$ cat config.mk
export PLATFORM = ihp-sg13g2
export DESIGN_NAME = mem_ctrl
export DESIGN_NICKNAME = d
export VERILOG_FILES = /design/src/rtl/mem_ctrl_pkg.sv /design/src/rtl/mem_ctrl.sv
export SDC_FILE = /design/constraint.sdc
export NUM_CORES = 1
export LEC_CHECK = 0
export BUFFER_PORTS_ARGS = -buffer_cell sg13g2_buf_2
export CAP_MARGIN = 20
export CORE_UTILIZATION = 55
export DETAILED_ROUTE_END_ITERATION = 10
export PLACE_DENSITY = 0.81
export SYNTH_ARGS = -nofsm -noshare
export SYNTH_HDL_FRONTEND = slang
export SYNTH_SLANG_ARGS = --single-unit
export TNS_END_PERCENT = 50
$ cat constraint.sdc
create_clock -name clk -period 1.9 [get_ports clk]
set_input_delay 0.38 -clock clk [delete_from_list [all_inputs] [get_ports clk]]
set_output_delay 0.38 -clock clk [all_outputs]
set_load 0.01 [all_outputs]
$ cat src/rtl/mem_ctrl_pkg.sv
// mem_ctrl_pkg: bus widths, state and access-width encodings shared by the memory controller.
package mem_ctrl_pkg;
    localparam int ADDR_W     = 32;
    localparam int DATA_W     = 32;
    localparam int RAM_ADDR_W = 32;
    localparam int RAM_DATA_W = 8;
    localparam logic [1:0] WIDTH_BYTE = 2'd0;
    localparam logic [1:0] WIDTH_HALF = 2'd1;
    localparam logic [1:0] WIDTH_WORD = 2'd2;
    typedef enum logic [1:0] {MEM_IDLE, MEM_READ, MEM_WRITE, MEM_DONE} mem_state_e;
    function automatic logic [2:0] width_bytes(input logic [1:0] w);
        return w == WIDTH_BYTE ? 3'd1 : w == WIDTH_HALF ? 3'd2 : 3'd4;
    endfunction
endpackage

$ cat src/rtl/mem_ctrl.sv
// mem_ctrl: arbitrates fetch and data requests onto a byte-wide synchronous RAM, serialising accesses into byte cycles.
module mem_ctrl
    import mem_ctrl_pkg::*;
(
    input  logic                  clk,
    input  logic                  rst,
    input  logic                  inst_fe,
    input  logic [ADDR_W-1:0]     inst_fpc,
    output logic [DATA_W-1:0]     inst,
    output logic                  inst_ok,
    output logic [ADDR_W-1:0]     inst_pc,
    input  logic                  d_re,
    input  logic                  d_we,
    input  logic [ADDR_W-1:0]     d_addr,
    input  logic [DATA_W-1:0]     d_wdata,
    input  logic [1:0]            d_width,
    output logic [DATA_W-1:0]     d_rdata,
    output logic                  d_ok,
    input  logic [RAM_DATA_W-1:0] ram_din,
    output logic [RAM_DATA_W-1:0] ram_dout,
    output logic [RAM_ADDR_W-1:0] ram_a,
    output logic                  ram_wr
);
    mem_state_e state_q, state_d;
    logic own_d_q, own_d_d, inst_ok_q, inst_ok_d, d_ok_q, d_ok_d, ram_wr_q, ram_wr_d;
    logic [2:0] n_q, n_d, cnt_q, cnt_d;
    logic [1:0] bi;
    logic [ADDR_W-1:0] addr_q, addr_d, inst_pc_q, inst_pc_d;
    logic [DATA_W-1:0] wdata_q, wdata_d, asm_q, asm_d, asm_nxt, inst_q, inst_d, d_rdata_q, d_rdata_d;
    logic [RAM_ADDR_W-1:0] ram_a_q, ram_a_d;
    logic [RAM_DATA_W-1:0] ram_dout_q, ram_dout_d;

    always_comb begin
        state_d    = state_q;
        own_d_d    = own_d_q;
        addr_d     = addr_q;
        n_d        = n_q;
        cnt_d      = cnt_q;
        wdata_d    = wdata_q;
        asm_d      = asm_q;
        inst_d     = inst_q;
        inst_pc_d  = inst_pc_q;
        d_rdata_d  = d_rdata_q;
        inst_ok_d  = 1'b0;
        d_ok_d     = 1'b0;
        ram_wr_d   = 1'b0;
        ram_a_d    = '0;
        ram_dout_d = '0;
        // ram_din in cycle cnt carries the byte addressed in cycle cnt-1
        bi         = cnt_q[1:0] - 2'd1;
        asm_nxt    = asm_q;
        asm_nxt[{bi, 3'b000} +: 8] = ram_din;
        case (state_q)
            MEM_IDLE: if (d_re || d_we || inst_fe) begin
                own_d_d    = d_re || d_we;
                addr_d     = own_d_d ? d_addr : inst_fpc;
                n_d        = own_d_d ? width_bytes(d_width) : 3'd4;
                wdata_d    = d_wdata;
                asm_d      = '0;
                cnt_d      = '0;
                ram_a_d    = addr_d;
                ram_wr_d   = d_we;
                ram_dout_d = d_we ? d_wdata[7:0] : '0;
                state_d    = d_we ? MEM_WRITE : MEM_READ;
            end
            MEM_READ: begin
                cnt_d = cnt_q + 3'd1;
                if (cnt_q != 3'd0) asm_d = asm_nxt;
                if (cnt_q == n_q) begin
                    state_d   = MEM_DONE;
                    cnt_d     = '0;
                    inst_ok_d = !own_d_q;
                    d_ok_d    = own_d_q;
                    inst_d    = own_d_q ? inst_q : asm_nxt;
                    inst_pc_d = own_d_q ? inst_pc_q : addr_q;
                    d_rdata_d = own_d_q ? asm_nxt : d_rdata_q;
                end else if (cnt_d < n_q) begin
                    ram_a_d = addr_q + {29'd0, cnt_d};
                end
            end
            MEM_WRITE: begin
                cnt_d = cnt_q + 3'd1;
                if (cnt_d == n_q) begin
                    state_d = MEM_DONE;
                    cnt_d   = '0;
                    d_ok_d  = 1'b1;
                end else begin
                    ram_a_d    = addr_q + {29'd0, cnt_d};
                    ram_wr_d   = 1'b1;
                    ram_dout_d = wdata_q[{cnt_d[1:0], 3'b000} +: 8];
                end
            end
            default: state_d = MEM_IDLE;
        endcase
    end

    always_ff @(posedge clk) begin
        if (rst) begin
            state_q    <= MEM_IDLE;
            own_d_q    <= 1'b0;
            addr_q     <= '0;
            n_q        <= '0;
            cnt_q      <= '0;
            wdata_q    <= '0;
            asm_q      <= '0;
            inst_q     <= '0;
            inst_pc_q  <= '0;
            d_rdata_q  <= '0;
            inst_ok_q  <= 1'b0;
            d_ok_q     <= 1'b0;
            ram_wr_q   <= 1'b0;
            ram_a_q    <= '0;
            ram_dout_q <= '0;
        end else begin
            state_q    <= state_d;
            own_d_q    <= own_d_d;
            addr_q     <= addr_d;
            n_q        <= n_d;
            cnt_q      <= cnt_d;
            wdata_q    <= wdata_d;
            asm_q      <= asm_d;
            inst_q     <= inst_d;
            inst_pc_q  <= inst_pc_d;
            d_rdata_q  <= d_rdata_d;
            inst_ok_q  <= inst_ok_d;
            d_ok_q     <= d_ok_d;
            ram_wr_q   <= ram_wr_d;
            ram_a_q    <= ram_a_d;
            ram_dout_q <= ram_dout_d;
        end
    end

    assign inst     = inst_q;
    assign inst_pc  = inst_pc_q;
    assign inst_ok  = inst_ok_q;
    assign d_rdata  = d_rdata_q;
    assign d_ok     = d_ok_q;
    assign ram_a    = ram_a_q;
    assign ram_dout = ram_dout_q;
    assign ram_wr   = ram_wr_q;
endmodule

Yosys cells after proc, flatten, opt, wreduce, memory -nomap -nowiden
Cells that the tools add are included.
Widths: inputs -> output; s select.
{ "word_totals": {"register_bits": 244, "input_bits": 111, "out_inout_bits": 139, "word_cells": 82} }
{ "classes": {"n_addsub": 4, "n_lt_le_gt_ge": 1, "eq_ne": 9, "shift": 3, "n_mux": 32, "bitwise": 3, "n_reduce_logical": 15} }
{ "ops": {"columns": ["operator", "n"], "rows": [
  ["$mux 32", 7],
  ["$pmux 32 s3", 1],
  ["$pmux 32 s2", 1],
  ["$add 32x3->32", 1],
  ["$bwmux 32", 1],
  ["$shift 8x7->32 const A", 1],
  ["$shiftx 32x6->8", 1],
  ["$shiftx 8x7->32", 1],
  ["$mux 8", 3],
  ["$mux 3", 6],
  ["$pmux 8 s2", 1],
  ["$reduce_and 3->1", 4],
  ["$pmux 3 s3", 1],
  ["$mux 2", 4],
  ["$ne 2x2->1 const B", 4],
  ["$neg 5->7", 1],
  ["$eq 3x3->1", 2],
  ["$pmux 2 s3", 1],
  ["$reduce_bool 3->1", 2],
  ["$eq 2x1->1 const B", 2],
  ["$logic_not 2->1", 2],
  ["$mux 1", 4],
  ["$pmux 1 s2", 2],
  ["$reduce_and 2->1", 2],
  ["other kinds (9)", 12]
]} }

Logic depth before layout (Yosys ltp)
Gate-level depths: netlist of run 1.
{ "depth": {"ltp_word": 6, "ltp_mapped": 11, "ltp_nobuf": 6} }

Least setup slack after synthesis of run 1
No wires, ideal clock.
{ "synth_path": {"kind": "input to register", "from": "in d_we", "to": "reg addr_q[0]", "setup_ps": 126, "arrival_ps": 1250, "t_required_ps": 1774, "path_slack_ps": 524, "path_stages": 8, "n_path_buf": 4, "path_cell_list": "or2_1 buf_1 o21ai_1 buf_1 buf_1 buf_1 nand2_1 a21oi_1"} }
{ "synth_via": {"elab_chain_cells": 3, "elab_cells_between_ends": 4, "classes_between": "mux: 1; reduce/logical: 3"} }
{ "synth_rtl": {"columns": ["element", "line_no", "text"], "rows": [
  ["start, declared", "mem_ctrl.sv:13", "input logic d_we,"],
  ["$logic_or 1x1->1 (*)", "mem_ctrl.sv:54, mem_ctrl.sv:55", null],
  ["$logic_or 1x1->1", "mem_ctrl.sv:54", "MEM_IDLE: if (d_re || d_we || inst_fe) begin"],
  ["$reduce_and 2->1 (no source line)", null, null],
  ["end signal, assigned", "mem_ctrl.sv:117", "addr_q <= addr_d;"],
  ["end, declared", "mem_ctrl.sv:28", "logic [ADDR_W-1:0] addr_q, addr_d, inst_pc_q, inst_pc_d;"]
]} }
Every way passes the cells marked *; elsewhere a longest branch is shown, timed or not.
A chain may end at the register's enable or synchronous reset.

Worst setup path after layout of run 1
{ "layout_path": {"from": "reg cnt_q[1]", "to": "reg ram_a_q[13] (netlist: ram_a[13])"} }
{ "layout_via": {"elab_chain_cells": 5, "elab_cells_between_ends": 9, "classes_between": "add/sub: 2; order compare: 1; eq/ne: 2; mux: 4"} }
{ "layout_rtl": {"columns": ["element", "line_no", "text"], "rows": [
  ["start, declared", "mem_ctrl.sv:26", "logic [2:0] n_q, n_d, cnt_q, cnt_d;"],
  ["start signal, assigned", "mem_ctrl.sv:119", "cnt_q <= cnt_d;"],
  ["$add 3x1->3", "mem_ctrl.sv:67, mem_ctrl.sv:82", null],
  ["$add 32x3->32 / $lt 3x3->1 (equally long branches)", "mem_ctrl.sv:78, mem_ctrl.sv:88, mem_ctrl.sv:77", null],
  ["$mux 32", "mem_ctrl.sv:77", "end else if (cnt_d < n_q) begin"],
  ["$mux 32", "mem_ctrl.sv:69", "if (cnt_q == n_q) begin"],
  ["$pmux 32 s3 (*)", "mem_ctrl.sv:53", "case (state_q)"],
  ["end signal, assigned", "mem_ctrl.sv:128", "ram_a_q <= ram_a_d;"],
  ["end, declared", "mem_ctrl.sv:30", "logic [RAM_ADDR_W-1:0] ram_a_q, ram_a_d;"]
]} }
Marked as above.

==> results by stage, run 1 <==
Run status:
- The flow ran to the end, and the final reports show no timing, DRC or antenna violations.

Floorplan:
- The number of well taps is 0.
- The vertical die dimension is 233 um.
- The floorplan die area is 0.0544 mm2.
- The placeable core area is 0.0389 mm2.
- The width of the chip is 233 um.
- During I/O placement, the number of pins put on the boundary was 250.
- The number of placement rows is 52.
- The effective utilization at floorplan is 0.556.

Worst hold path:
- The tightest min-delay check is of the primary input to flop type.

STA:
- The smallest clock period supported by the final layout is computed as 1.71 ns.
- The number of max-slew violations in the final report was 0.
- Headroom to the max-slew limit came out at 0.806.
- The transition time at the pin with the least slew margin is 0.487 ns.
- The peak clock frequency supported by timing is 586 MHz.
- The number of max-fanout violations in the final report is 0.
- Dividing the final minimum period by the clock period gives 0.897.
- Setup repair after global routing left no endpoint under its margin.
- For the final routed database, the setup TNS stands at 0 ns.
- On the final layout, the worst hold slack is 0.266 ns.
- The setup skew after layout is 0.00773 ns.
- The number of failing hold endpoints at the final stage was 0.
- After layout, the worst setup slack is 0.195 ns.
- The final-report setup violation count is 0.

Layout:
- The area growth from synthesis to layout is 25.8%.
- The final net count is 1924.
- In the layout the commonest cells are buf_2, nor2_1, dfrbpq_1, tiehi, nand2_1.
- The number of inserted diodes is 0.
- The final design area excluding fillers is 0.0272 mm2.
- For this run, the share of the core covered by cells in the final layout is 0.700.
- The most common cell after layout, fill and taps aside is buf_2.
- Once layout is complete, the cells apart from fillers number 1813.
- Of the cells placed in the final design, the portion with a size suffix greater than 1 is 0.170.

Logic synthesis:
- After synthesis, the cell types taking the most area are dfrbpq_1, nor2_1, nand2_1.
- The number of instances in the synthesized netlist is 1267.
- The cell accounting for the most synthesized area is dfrbpq_1.
- The per-instance average area after synthesis is 17.1 um2.
- After synthesis the netlist holds a flip-flop and latch count of 244.
- The total standard cell area after synthesis is 0.0216 mm2.
- The share of synthesized area in the top cell type comes to 0.553.
- The fraction of the yosys area taken by sequential cells is 0.553.
- The number of warning messages in the yosys log is 1.
- Synthesis instantiated 31 different standard cells from the library.

Drt:
- Dividing the detail-routed wire length by the instance count gives 26.0 um.
- The total wire length after detailed routing is 47200 um.
- The count of nets left with antenna violations once routing finished came out at 0.
- The remaining design rule violation count is 0.
- The total number of vias is 10100.
- Using the TritonRoute via totals, the vias-per-cell ratio works out to 5.56.
- The starting DRC count in detailed routing is 571.
- The pre-antenna-repair detailed-routing pass consisted of 5 iterations.

Setup path:
- Of all nets on the critical path, the largest fanout is 7.
- The arrival time at the worst endpoint is 1.86 ns.
- The highest cell delay on the worst timing path is 0.30 ns.
- The sum of buffers and inverters on the critical path is 2.
- The signal on the critical path passes through buf_1 -> nor2_1 -> a221oi_1 -> nand3_1 -> buf_2 -> nor4_1 -> xnor2_1 -> o21ai_1.
- The worst setup path is captured at a flop.
- The required time reported for the critical path endpoint is 2.06 ns.
- STA classifies the critical path startpoint as a flop.
- The type of the worst setup path is flop to flop.
- Grouping stages by cell kind, the critical path spends the most delay in simple AND/OR/NAND/NOR gates.
- The cell with the biggest individual delay on the critical path is nand3_1.

Power:
- The switching power total is 2.69 mW.
- The share of total power dissipated in the clock network is 0.312.
- The peak supply drop is 16.5 mV.
- The cell internal power dissipation is 11.0 mW.
- Of the total power, combinational logic draws 0.122.
- Of the total power, registers draw 0.566.
- Of the total power, the share spent switching nets is 0.196.
- Summing internal, switching and leakage power gives 13.7 mW.
- The areal power density over the cells is 505 mW/mm2.
- For this design the static power due to leakage is 890 nW.

Clock tree:
- The clock tree buffer depth is 3.
- TritonCTS built the clock tree.
- The deepest level of the CTS H-tree is 3.
- The sink count of the clock tree is 244.
- The clock latency at the later pin of the worst-skew pair is 0.29 ns.
- The number of clock buffers added by TritonCTS is 40.
- After clock tree synthesis, the clock-pin slew on the worst setup and hold paths is 0.02 ns.
- The number of buffers inserted by hold repair at cts is 0.
- The cell chosen for the clock root is buf_8.
- The number of buffers inserted by post-CTS setup repair is 0.
- The number of gates resized after CTS was 0.

Placement:
- The total placed instance area is 0.0255 mm2.
- Detailed placement ended at an HPWL of 37500 um.
- Buffers placed on the I/O ports in this run total 249.
- The count of placed standard cells including taps is 1771.
- The routability congestion estimate is 0.541.
- The pre-CTS setup slack is 0.138 ns.

GRT:
- The first global-routing pass estimated 72000 um of wire.
- The via count of the first global-routing pass is 10300.
- The number of antenna violations at the first check in global routing is 0.
- Entering global routing, the biggest net connects 9 pins.
- The total congestion overflow is 0.
- The total global routing track utilization is 0.113.

Job:
- The tool flagged a number of max-cap violations equal to 0.
## registers in the layout, summed over array words and instances (netlist names), 2 cells and up
| signal | count |
|---|---|
| asm_q | 32 |
| cnt_q | 3 |
| d_rdata | 32 |
| ram_a | 32 |
| n_q | 3 |
| state_q | 2 |
| wdata_q | 32 |
| inst_pc | 32 |
| inst | 32 |
| addr_q | 32 |
| ram_dout | 8 |
## synth_stat cells
cell type    n
buf_8       11
nor2b_1      6
o21ai_1     41
nor3_1      99
nand2b_1     5
and4_1       1
and3_1       5
a21oi_1     86
a22oi_1     42
mux4_1       8
buf_2       18
inv_1       16
or2_1        7
buf_1       80
or4_1        2
nand3_1     12
xnor2_1     16
nor2_2       2
nor4_2       1
a21o_1       4
nor2_1     246
nand2_1    192
xor2_1      18
and2_1      11
dfrbpq_1   244
mux2_1      64
tiehi        1
nor4_1       8
a221oi_1     2
buf_4       10
nand4_1      9
## kinds of logic after synthesis
logic type,count (synthesis),synth area share
AND/OR/NAND/NOR,606,0.221
flip-flops,244,0.553
AO/OA/AOI/OAI,175,0.0780
buffers and inverters,135,0.0571
multiplexers,72,0.0678
XOR/XNOR,34,0.0228
other,1,0.000336
## metal layers
metal | wire length (um) | global-route usage | vias up | share of wire
Metal1 | - | - | 5280 | -
Metal2 | 25700 | 0.289 | 4562 | 0.55
Metal3 | 20200 | 0.172 | 226 | 0.43
Metal4 | 1190 | 0.00160 | 6 | 0.025
Metal5 | 21 | 0 | - | 0.00045
## final timing paths
check,cells after the start,endpoint,from,slack [ns]
max,8,ram_a[13],cnt_q[1],0.19
min,3,wdata_q[21],d_wdata[21],0.27
max reg2reg,8,ram_a[13],cnt_q[1],0.19
min reg2reg,2,inst_pc[23],inst_pc[23],0.30
## area by class of cell
type	instances	area [um2]
timing repair buffer	380	3270
clock inverter	1	10.9
clock buffer	41	1660
fill	1820	11700
tie	244	1770
sequential	244	12000
inverter	16	87.1
multi-input combinational	887	8450
## worst min-delay path: stages
cell and delay [ns]:
buf_2 0.06, nand2_1 0.03, a21oi_1 0.05
## power groups by stage
stage	sequential, mW	clock, mW	combinational [mW]
detailed placement	7.83	0	1.65
CTS	7.78	4.32	1.66
floorplan	7.79	0	1.09
global placement	7.82	0	1.61
global route	7.81	4.50	1.86
finish	7.78	4.29	1.67
No activity file was read; power rests on OpenSTA's default activity.
==> run 2, diff against run 1 <==
- CELL_PAD_IN_SITES_DETAIL_PLACEMENT: unset -> 0
- CELL_PAD_IN_SITES_GLOBAL_PLACEMENT: unset -> 1
- CORE_UTILIZATION: 55 -> 48
- PLACE_DENSITY: 0.81 -> unset
- PLACE_DENSITY_LB_ADDON: unset -> 0.1
==> results by stage, run 2 (synthesized netlist as in run 1, its figures left out) <==
Setup path:
- The required time reported for the critical path endpoint is 2.07 ns.
- The count of cells along the worst register-to-register path is 8.
- The startpoint identified for the worst register-to-register timing path is cnt_q[1].
- The sort of element at the end of the critical path is a flop.
- In this run the register-to-register setup slack is 0.16 ns.
- The type of the worst setup path is flop to flop.
- The endpoint identified for the worst register-to-register timing path is ram_a[13].
- In this run the worst path has a maximum fanout of 6.
- The sum of buffers and inverters on the critical path is 2.
- The critical path goes through buf_1 -> nor2_1 -> a221oi_1 -> nand3_1 -> buf_2 -> nor4_1 -> xnor2_1 -> o21ai_1.
- For this design, the slowest cell found on the critical path is nand3_1.
- The kind of cell adding the most delay to the critical path is simple AND/OR/NAND/NOR gates.
- The highest cell delay on the worst timing path is 0.32 ns.
- For the worst setup path, the data arrival time is 1.90 ns.
- The worst setup path is launched from a flop.

Clock tree:
- The clock latency at the later pin of the worst-skew pair is 0.29 ns.
- The clock-pin slew of the registers on the worst-case setup and hold paths is 0.03 ns.
- TritonCTS built the clock tree.
- The clock tree buffer depth is 3.
- The deepest level of the CTS H-tree is 3.
- The number of buffers inserted by post-CTS setup repair is 0.
- The cell chosen for the clock root is buf_8.
- For this design, the CTS-stage hold fixing added 0 buffers.
- The clock net in this run drives a total of 244 sinks.
- The number of clock buffers inserted by TritonCTS is 40.

Job:
- The max-cap violation count is 0.

Layout:
- Leaving out fill and tap cells, the most frequent cell in the layout is buf_2.
- With fillers left out, the area of the finished cells amounts to 0.0273 mm2.
- In the layout the commonest cells are buf_2, nor2_1, dfrbpq_1, tiehi, nand2_1.
- The share of layout cells above drive strength 1 is 0.172.
- The number of inserted diodes is 0.
- From synthesis to final layout, the design area changed by 26.1%.
- The final layout contains 1932 nets.

Placement:
- The count of buffers inserted at the top-level ports is 249.
- After legalization and detailed placement, the total HPWL measured 37500 um.
- The total placed instance area is 0.0256 mm2.
- The pre-CTS setup slack is 0.130 ns.
- The routability congestion estimate is 0.518.

STA:
- The number of failing hold endpoints at the final stage was 0.
- Setup repair after global routing left no endpoint under its margin.
- The number of max-fanout violations in the final report was 0.
- The final-report setup violation count is 0.
- The share of the clock period used by the worst path is 0.914.
- In the final timing run, aggregate negative setup slack is 0 ns.
- Subtracting the final worst setup slack from the clock period gives 1.74 ns.
- The normalized max-slew margin is 0.782.
- Across all hold checks on the routed design, the worst slack comes to 0.264 ns.
- The number of max-slew violations in the final report was 0.
- For the pin with the worst max-slew slack, the measured transition is 0.546 ns.
- In the post-route analysis, the smallest setup slack over all paths is 0.163 ns.
- The peak clock frequency supported by timing is 576 MHz.
- The setup skew after layout is 0.00859 ns.

Floorplan:
- The number of I/O pins is 250.
- The number of placement rows is 55.
- In this run the vertical extent of the chip is 247 um.
- The effective utilization at floorplan is 0.491.
- The placeable core area is 0.0440 mm2.
- The number of well taps is 0.
- The width of the chip is 247 um.
- The floorplan step defined a die boundary enclosing 0.0611 mm2.

Run status:
- The run finished with clean final reports.

GRT:
- The number of antenna violations at the first check in global routing is 0.
- The first global-routing pass estimated 73100 um of wire.
- The via count of the first global-routing pass is 10500.
- The total global routing track utilization is 0.102.
- Entering global routing, the biggest net connects 9 pins.
- The total congestion overflow is 0.

Drt:
- The detail route stage leaves a number of antenna-violating nets equal to 0.
- In this run, the number of DRC markers left after iteration 0 of detailed routing was 439.
- The detail-routed via count per cell is 5.38.
- For this run, design rule violations remaining after detail routing come to 0.
- The per-cell routed wire length is 26.0 um.
- The first detailed-routing pass took 5 iterations.
- The final layout contains routed wiring with a total length of 47300 um.
- Detailed routing placed a total of 21700 um of wire on Metal3.
- Signal routing reaches up to Metal4.
- In the final routing, the length of wire on Metal2 measures 25000 um.
- The total number of vias is 9804.
- The Metal4 wire length is 609 um.

Worst hold path:
- The worst min-delay path startpoint is d_wdata[31].
- The class of the tightest hold or removal check is primary input to flop.
- The worst hold path terminates at wdata_q[31].
- The hold-critical path depth is 3.

Power:
- The areal power density over the cells is 504 mW/mm2.
- The peak supply drop is 5.79 mV.
- The leakage component of the power is 1180 nW.
## run 2: layout make-up
class | instances | area [um2]
Clock inverter | 1 | 10.9
Timing Repair Buffer | 388 | 3350
Tie cell | 244 | 1770
Inverter | 16 | 87.1
Sequential cell | 244 | 12000
Fill cell | 2337 | 16700
Multi-Input combinational cell | 887 | 8450
Clock buffer | 41 | 1660
## run 2: layer usage
metal   GRT usage  vias up
Metal5          0        -
Metal1          -     5297
Metal3      0.166       92
Metal4          0        0
Metal2      0.249     4415
## run 2: tightest hold or removal path: cells and delay by family
family | cells | cell delay [ns]
compound gates | 1 | 0.05
buf+inv | 1 | 0.06
simple gates | 1 | 0.03
## run 2: worst max path at each step
stage | start | end | cells past startpoint
6_report | cnt_q[1] | ram_a[13] | 8
5_1_grt | cnt_q[1] | ram_a[13] | 8
4_1_cts | cnt_q[0] | ram_a[26] | 8
3_5_place_dp | cnt_q[0] | ram_a[26] | 8
3_3_place_gp | d_we | addr_q[12] | 8
2_1_floorplan | d_we | addr_q[0] | 8
## run 2: repair_timing
action | 4_1_cts | 5_1_grt
setup endpoints to repair | 0 | 20
endpoints found under the hold margin | 0 | 0
gates resized for setup | 0 | 2
## run 2: power by group
group / internal [mW] / switching [mW]
registers: 7.56 / 0.210
logic: 0.699 / 0.973
clock network: 2.80 / 1.50
total: 11.1 / 2.69
## run 2: through the flow
stage | instances | total power, mW | utilization
2_1_floorplan | 1510 | 8.88 | -
3_3_place_gp | 1779 | 9.49 | 0.582
3_5_place_dp | 1779 | 9.50 | 0.582
4_1_cts | 1821 | 13.8 | 0.620
5_1_grt | 1821 | 14.2 | 0.620
6_report | 1821 | 13.7 | 0.620
==> run 3, diff against run 2 <==
- ABC_AREA: unset -> 1
- CORE_UTILIZATION: 48 -> 39
- clock period: 1.9 -> 1.4 ns (I/O delays scaled with it)
==> results by stage, run 3 <==
Setup path:
- The required time reported for the critical path endpoint is 1.57 ns.
- STA classifies the critical path endpoint as a flop.
- The largest driver fanout on the critical path is 7.
- The type of the worst setup path is flop to flop.
- The arrival time at the worst endpoint is 2.55 ns.
- STA classifies the critical path startpoint as a flop.

Logic synthesis:
- The synthesized netlist occupies a cell area of 0.0210 mm2.
- After synthesis the netlist holds a flip-flop and latch count of 244.
- Among all flip-flop cells after synthesis, the most frequent one is dfrbpq_1.
- The per-instance average area after synthesis is 15.7 um2.
- The share of the Yosys chip area taken by registers is 0.570.
- Yosys attributes the largest share of cell area to dfrbpq_1, a21oi_1, o21ai_1.
- After synthesis, the most frequently instantiated cells are a21oi_1, dfrbpq_1, inv_1, o21ai_1, nor2_1.
- For this run, the number of Yosys warnings is 1.
- Of the post-synthesis cell area, the dominant cell type holds 0.570.
- The most common cell in the synthesized netlist is a21oi_1.
- Synthesis handed over a netlist of 1337 instances.
- The cell accounting for the most synthesized area is dfrbpq_1.
- In this run, distinct cell masters in the synthesized netlist total 28.

Placement:
- Input and output buffers added on the ports amount to 249.
- The count of placed standard cells including taps is 1990.
- The routability congestion estimate is 0.542.
- The total placed instance area is 0.0267 mm2.
- The pre-CTS setup slack is -0.880 ns.
- The final HPWL from detailed placement is 39100 um.

Job:
- Max-cap violations in this run came to 0.

STA:
- The number of max-slew violations in the final report is 0.
- The normalized max-slew margin is 0.895.
- The smallest setup slack after layout is -0.989 ns.
- Dividing the final minimum period by the clock period gives 1.71.
- Derived from the worst setup path, the maximum achievable clock frequency is 419 MHz.
- Setup violations remaining at the end of the flow were counted as 47.
- Setup repair after global routing could not meet its margin everywhere.
- The clock arrives with 0.00539 ns of skew.
- Summed over all failing endpoints, the final setup total negative slack is -40.43 ns.
- The number of max-fanout violations in the final report is 0.
- At the pin with the least slew margin, the transition time is 0.262 ns.
- The worst hold margin is 0.179 ns.
- Subtracting the final worst setup slack from the clock period gives 2.39 ns.
- The number of failing hold endpoints at the final stage was 0.

Drt:
- The Metal2 wire length is 27400 um.
- The length of the first detailed-routing pass in iterations is 5.
- The Metal4 wire length is 1020 um.
- The count of nets left with antenna violations once routing finished came out at 0.
- Summed over all nets, wire length on Metal3 after detailed routing comes to 21600 um.
- The starting DRC count in detailed routing is 523.
- Using the TritonRoute via totals, the vias-per-cell ratio works out to 5.14.
- Across all layers, the routed design uses 10700 vias.
- The per-cell routed wire length is 23.9 um.
- After detailed routing, the number of remaining DRC violations is 0.
- The total wire length after detailed routing is 50000 um.

Clock tree:
- The clock latency at the later pin of the worst-skew pair is 0.29 ns.
- TritonCTS built the clock tree.
- The cell chosen for the clock root is buf_8.
- The clock tree buffer depth is 3.
- The number of clock buffers inserted by TritonCTS is 40.
- The deepest level of the CTS H-tree is 3.
- The sink count of the clock tree is 244.
- Clock-pin slew was measured on the worst setup and hold paths at 0.02 ns.

Layout:
- The share of layout cells above drive strength 1 is 0.236.
- The final design area excluding fillers is 0.0294 mm2.
- In the layout the commonest cells are buf_2, a21oi_1, tiehi, dfrbpq_1, buf_1.
- The final instance count without filler cells is 2090.
- The final cell utilization of the core is 0.552.
- The area growth from synthesis to layout is 40.2%.
- The final net count is 2201.
- The most common cell after layout, fill and taps aside is buf_2.
- The number of inserted diodes is 0.
- The total of fill cells in the finished design is 3065.

Worst hold path:
- The path class of the tightest hold or removal check is primary input to flop.

Floorplan:
- The width of the chip is 267 um.
- The vertical die dimension is 267 um.
- The effective utilization at floorplan is 0.393.
- The number of I/O pins is 250.
- The die covers 0.0713 mm2.
- The number of well taps is 0.
- The placeable core area is 0.0533 mm2.
- The number of placement rows is 61.

GRT:
- The wire length of the first global-routing pass is 75400 um.
- After global routing the overflow that remains totals 0.
- The number of antenna violations at the first check in global routing is 0.
- The via count of the first global-routing pass is 10900.
- The total global routing track utilization is 0.0893.
- Entering global routing, the biggest net connects 9 pins.

Run status:
- The flow ran to the end, but the final reports show violations.
- The final reports fail on negative setup slack.

Power:
- The areal power density over the cells is 881 mW/mm2.
- The total design power is 25.9 mW.
- For this design the static power due to leakage is 1660 nW.
- IR analysis of the VDD net gives a maximum drop of 20.1 mV.
[run 3: cell families after synthesis]
logic type,synth area share
flops,0.570
xor+xnor,0.00484
compound gates,0.205
buf+inv,0.0815
simple gates,0.139
other cells,0.000346
[run 3: path summary, 6_finish.rpt]
path | endpoint | depth (start not counted) | slack [ns] | start
setup / recovery | ram_a[28] | 25 | -0.99 | cnt_q[0]
hold / removal | ram_dout[5] | 3 | 0.18 | d_wdata[5]
setup reg to reg | ram_a[28] | 25 | -0.99 | cnt_q[0]
hold reg to reg | d_rdata[16] | 2 | 0.28 | d_rdata[16]
[run 3: critical path, stage by stage (launching register included)]
cell      delay (ns)
dfrbpq_2        0.20
xnor2_1         0.16
buf_1           0.12
buf_1           0.07
buf_2           0.07
buf_2           0.07
buf_2           0.07
buf_2           0.07
buf_2           0.06
buf_2           0.06
buf_2           0.07
buf_2           0.07
buf_2           0.06
buf_2           0.06
buf_1           0.06
buf_2           0.08
nand2_2         0.05
o21ai_1         0.06
a21oi_2         0.10
nor4_2          0.17
nor2_2          0.09
inv_2           0.05
buf_8           0.10
buf_4           0.11
nand3_1         0.11
a21oi_2         0.07
[run 3: where the power goes]
part	internal [mW]	total, mW	switching, mW
Combinational	3.28	7.42	4.14
Sequential	12.0	12.6	0.615
Clock	3.79	5.85	2.05
[run 3: final cells by class]
type                    count  area, um2  share of cell area
flip-flops and latches    244      12000               0.406
inverters                 174        963              0.0327
tie cells                 244       1770              0.0602
multi-input cells         824       7560               0.257
repair buffers            562       5500               0.187
clock inverters             1       10.9            0.000370
clock buffers              41       1660              0.0565
[run 3: metal layers]
| metal | vias up | track usage | share of wire |
|---|---|---|---|
| Metal5 | - | 0 | 0 |
| Metal4 | 0 | 0.00168 | 0.020 |
| Metal3 | 174 | 0.141 | 0.43 |
| Metal2 | 4688 | 0.224 | 0.55 |
| Metal1 | 5871 | - | - |
[run 3: what timing repair did]
item                                    4_1_cts  5_1_grt
gates resized for setup                      42       89
gates cloned                                  0        0
pin swaps                                    11       28
hold buffers                                  0        0
setup buffers                                47       96
endpoints found under the setup margin      157      156
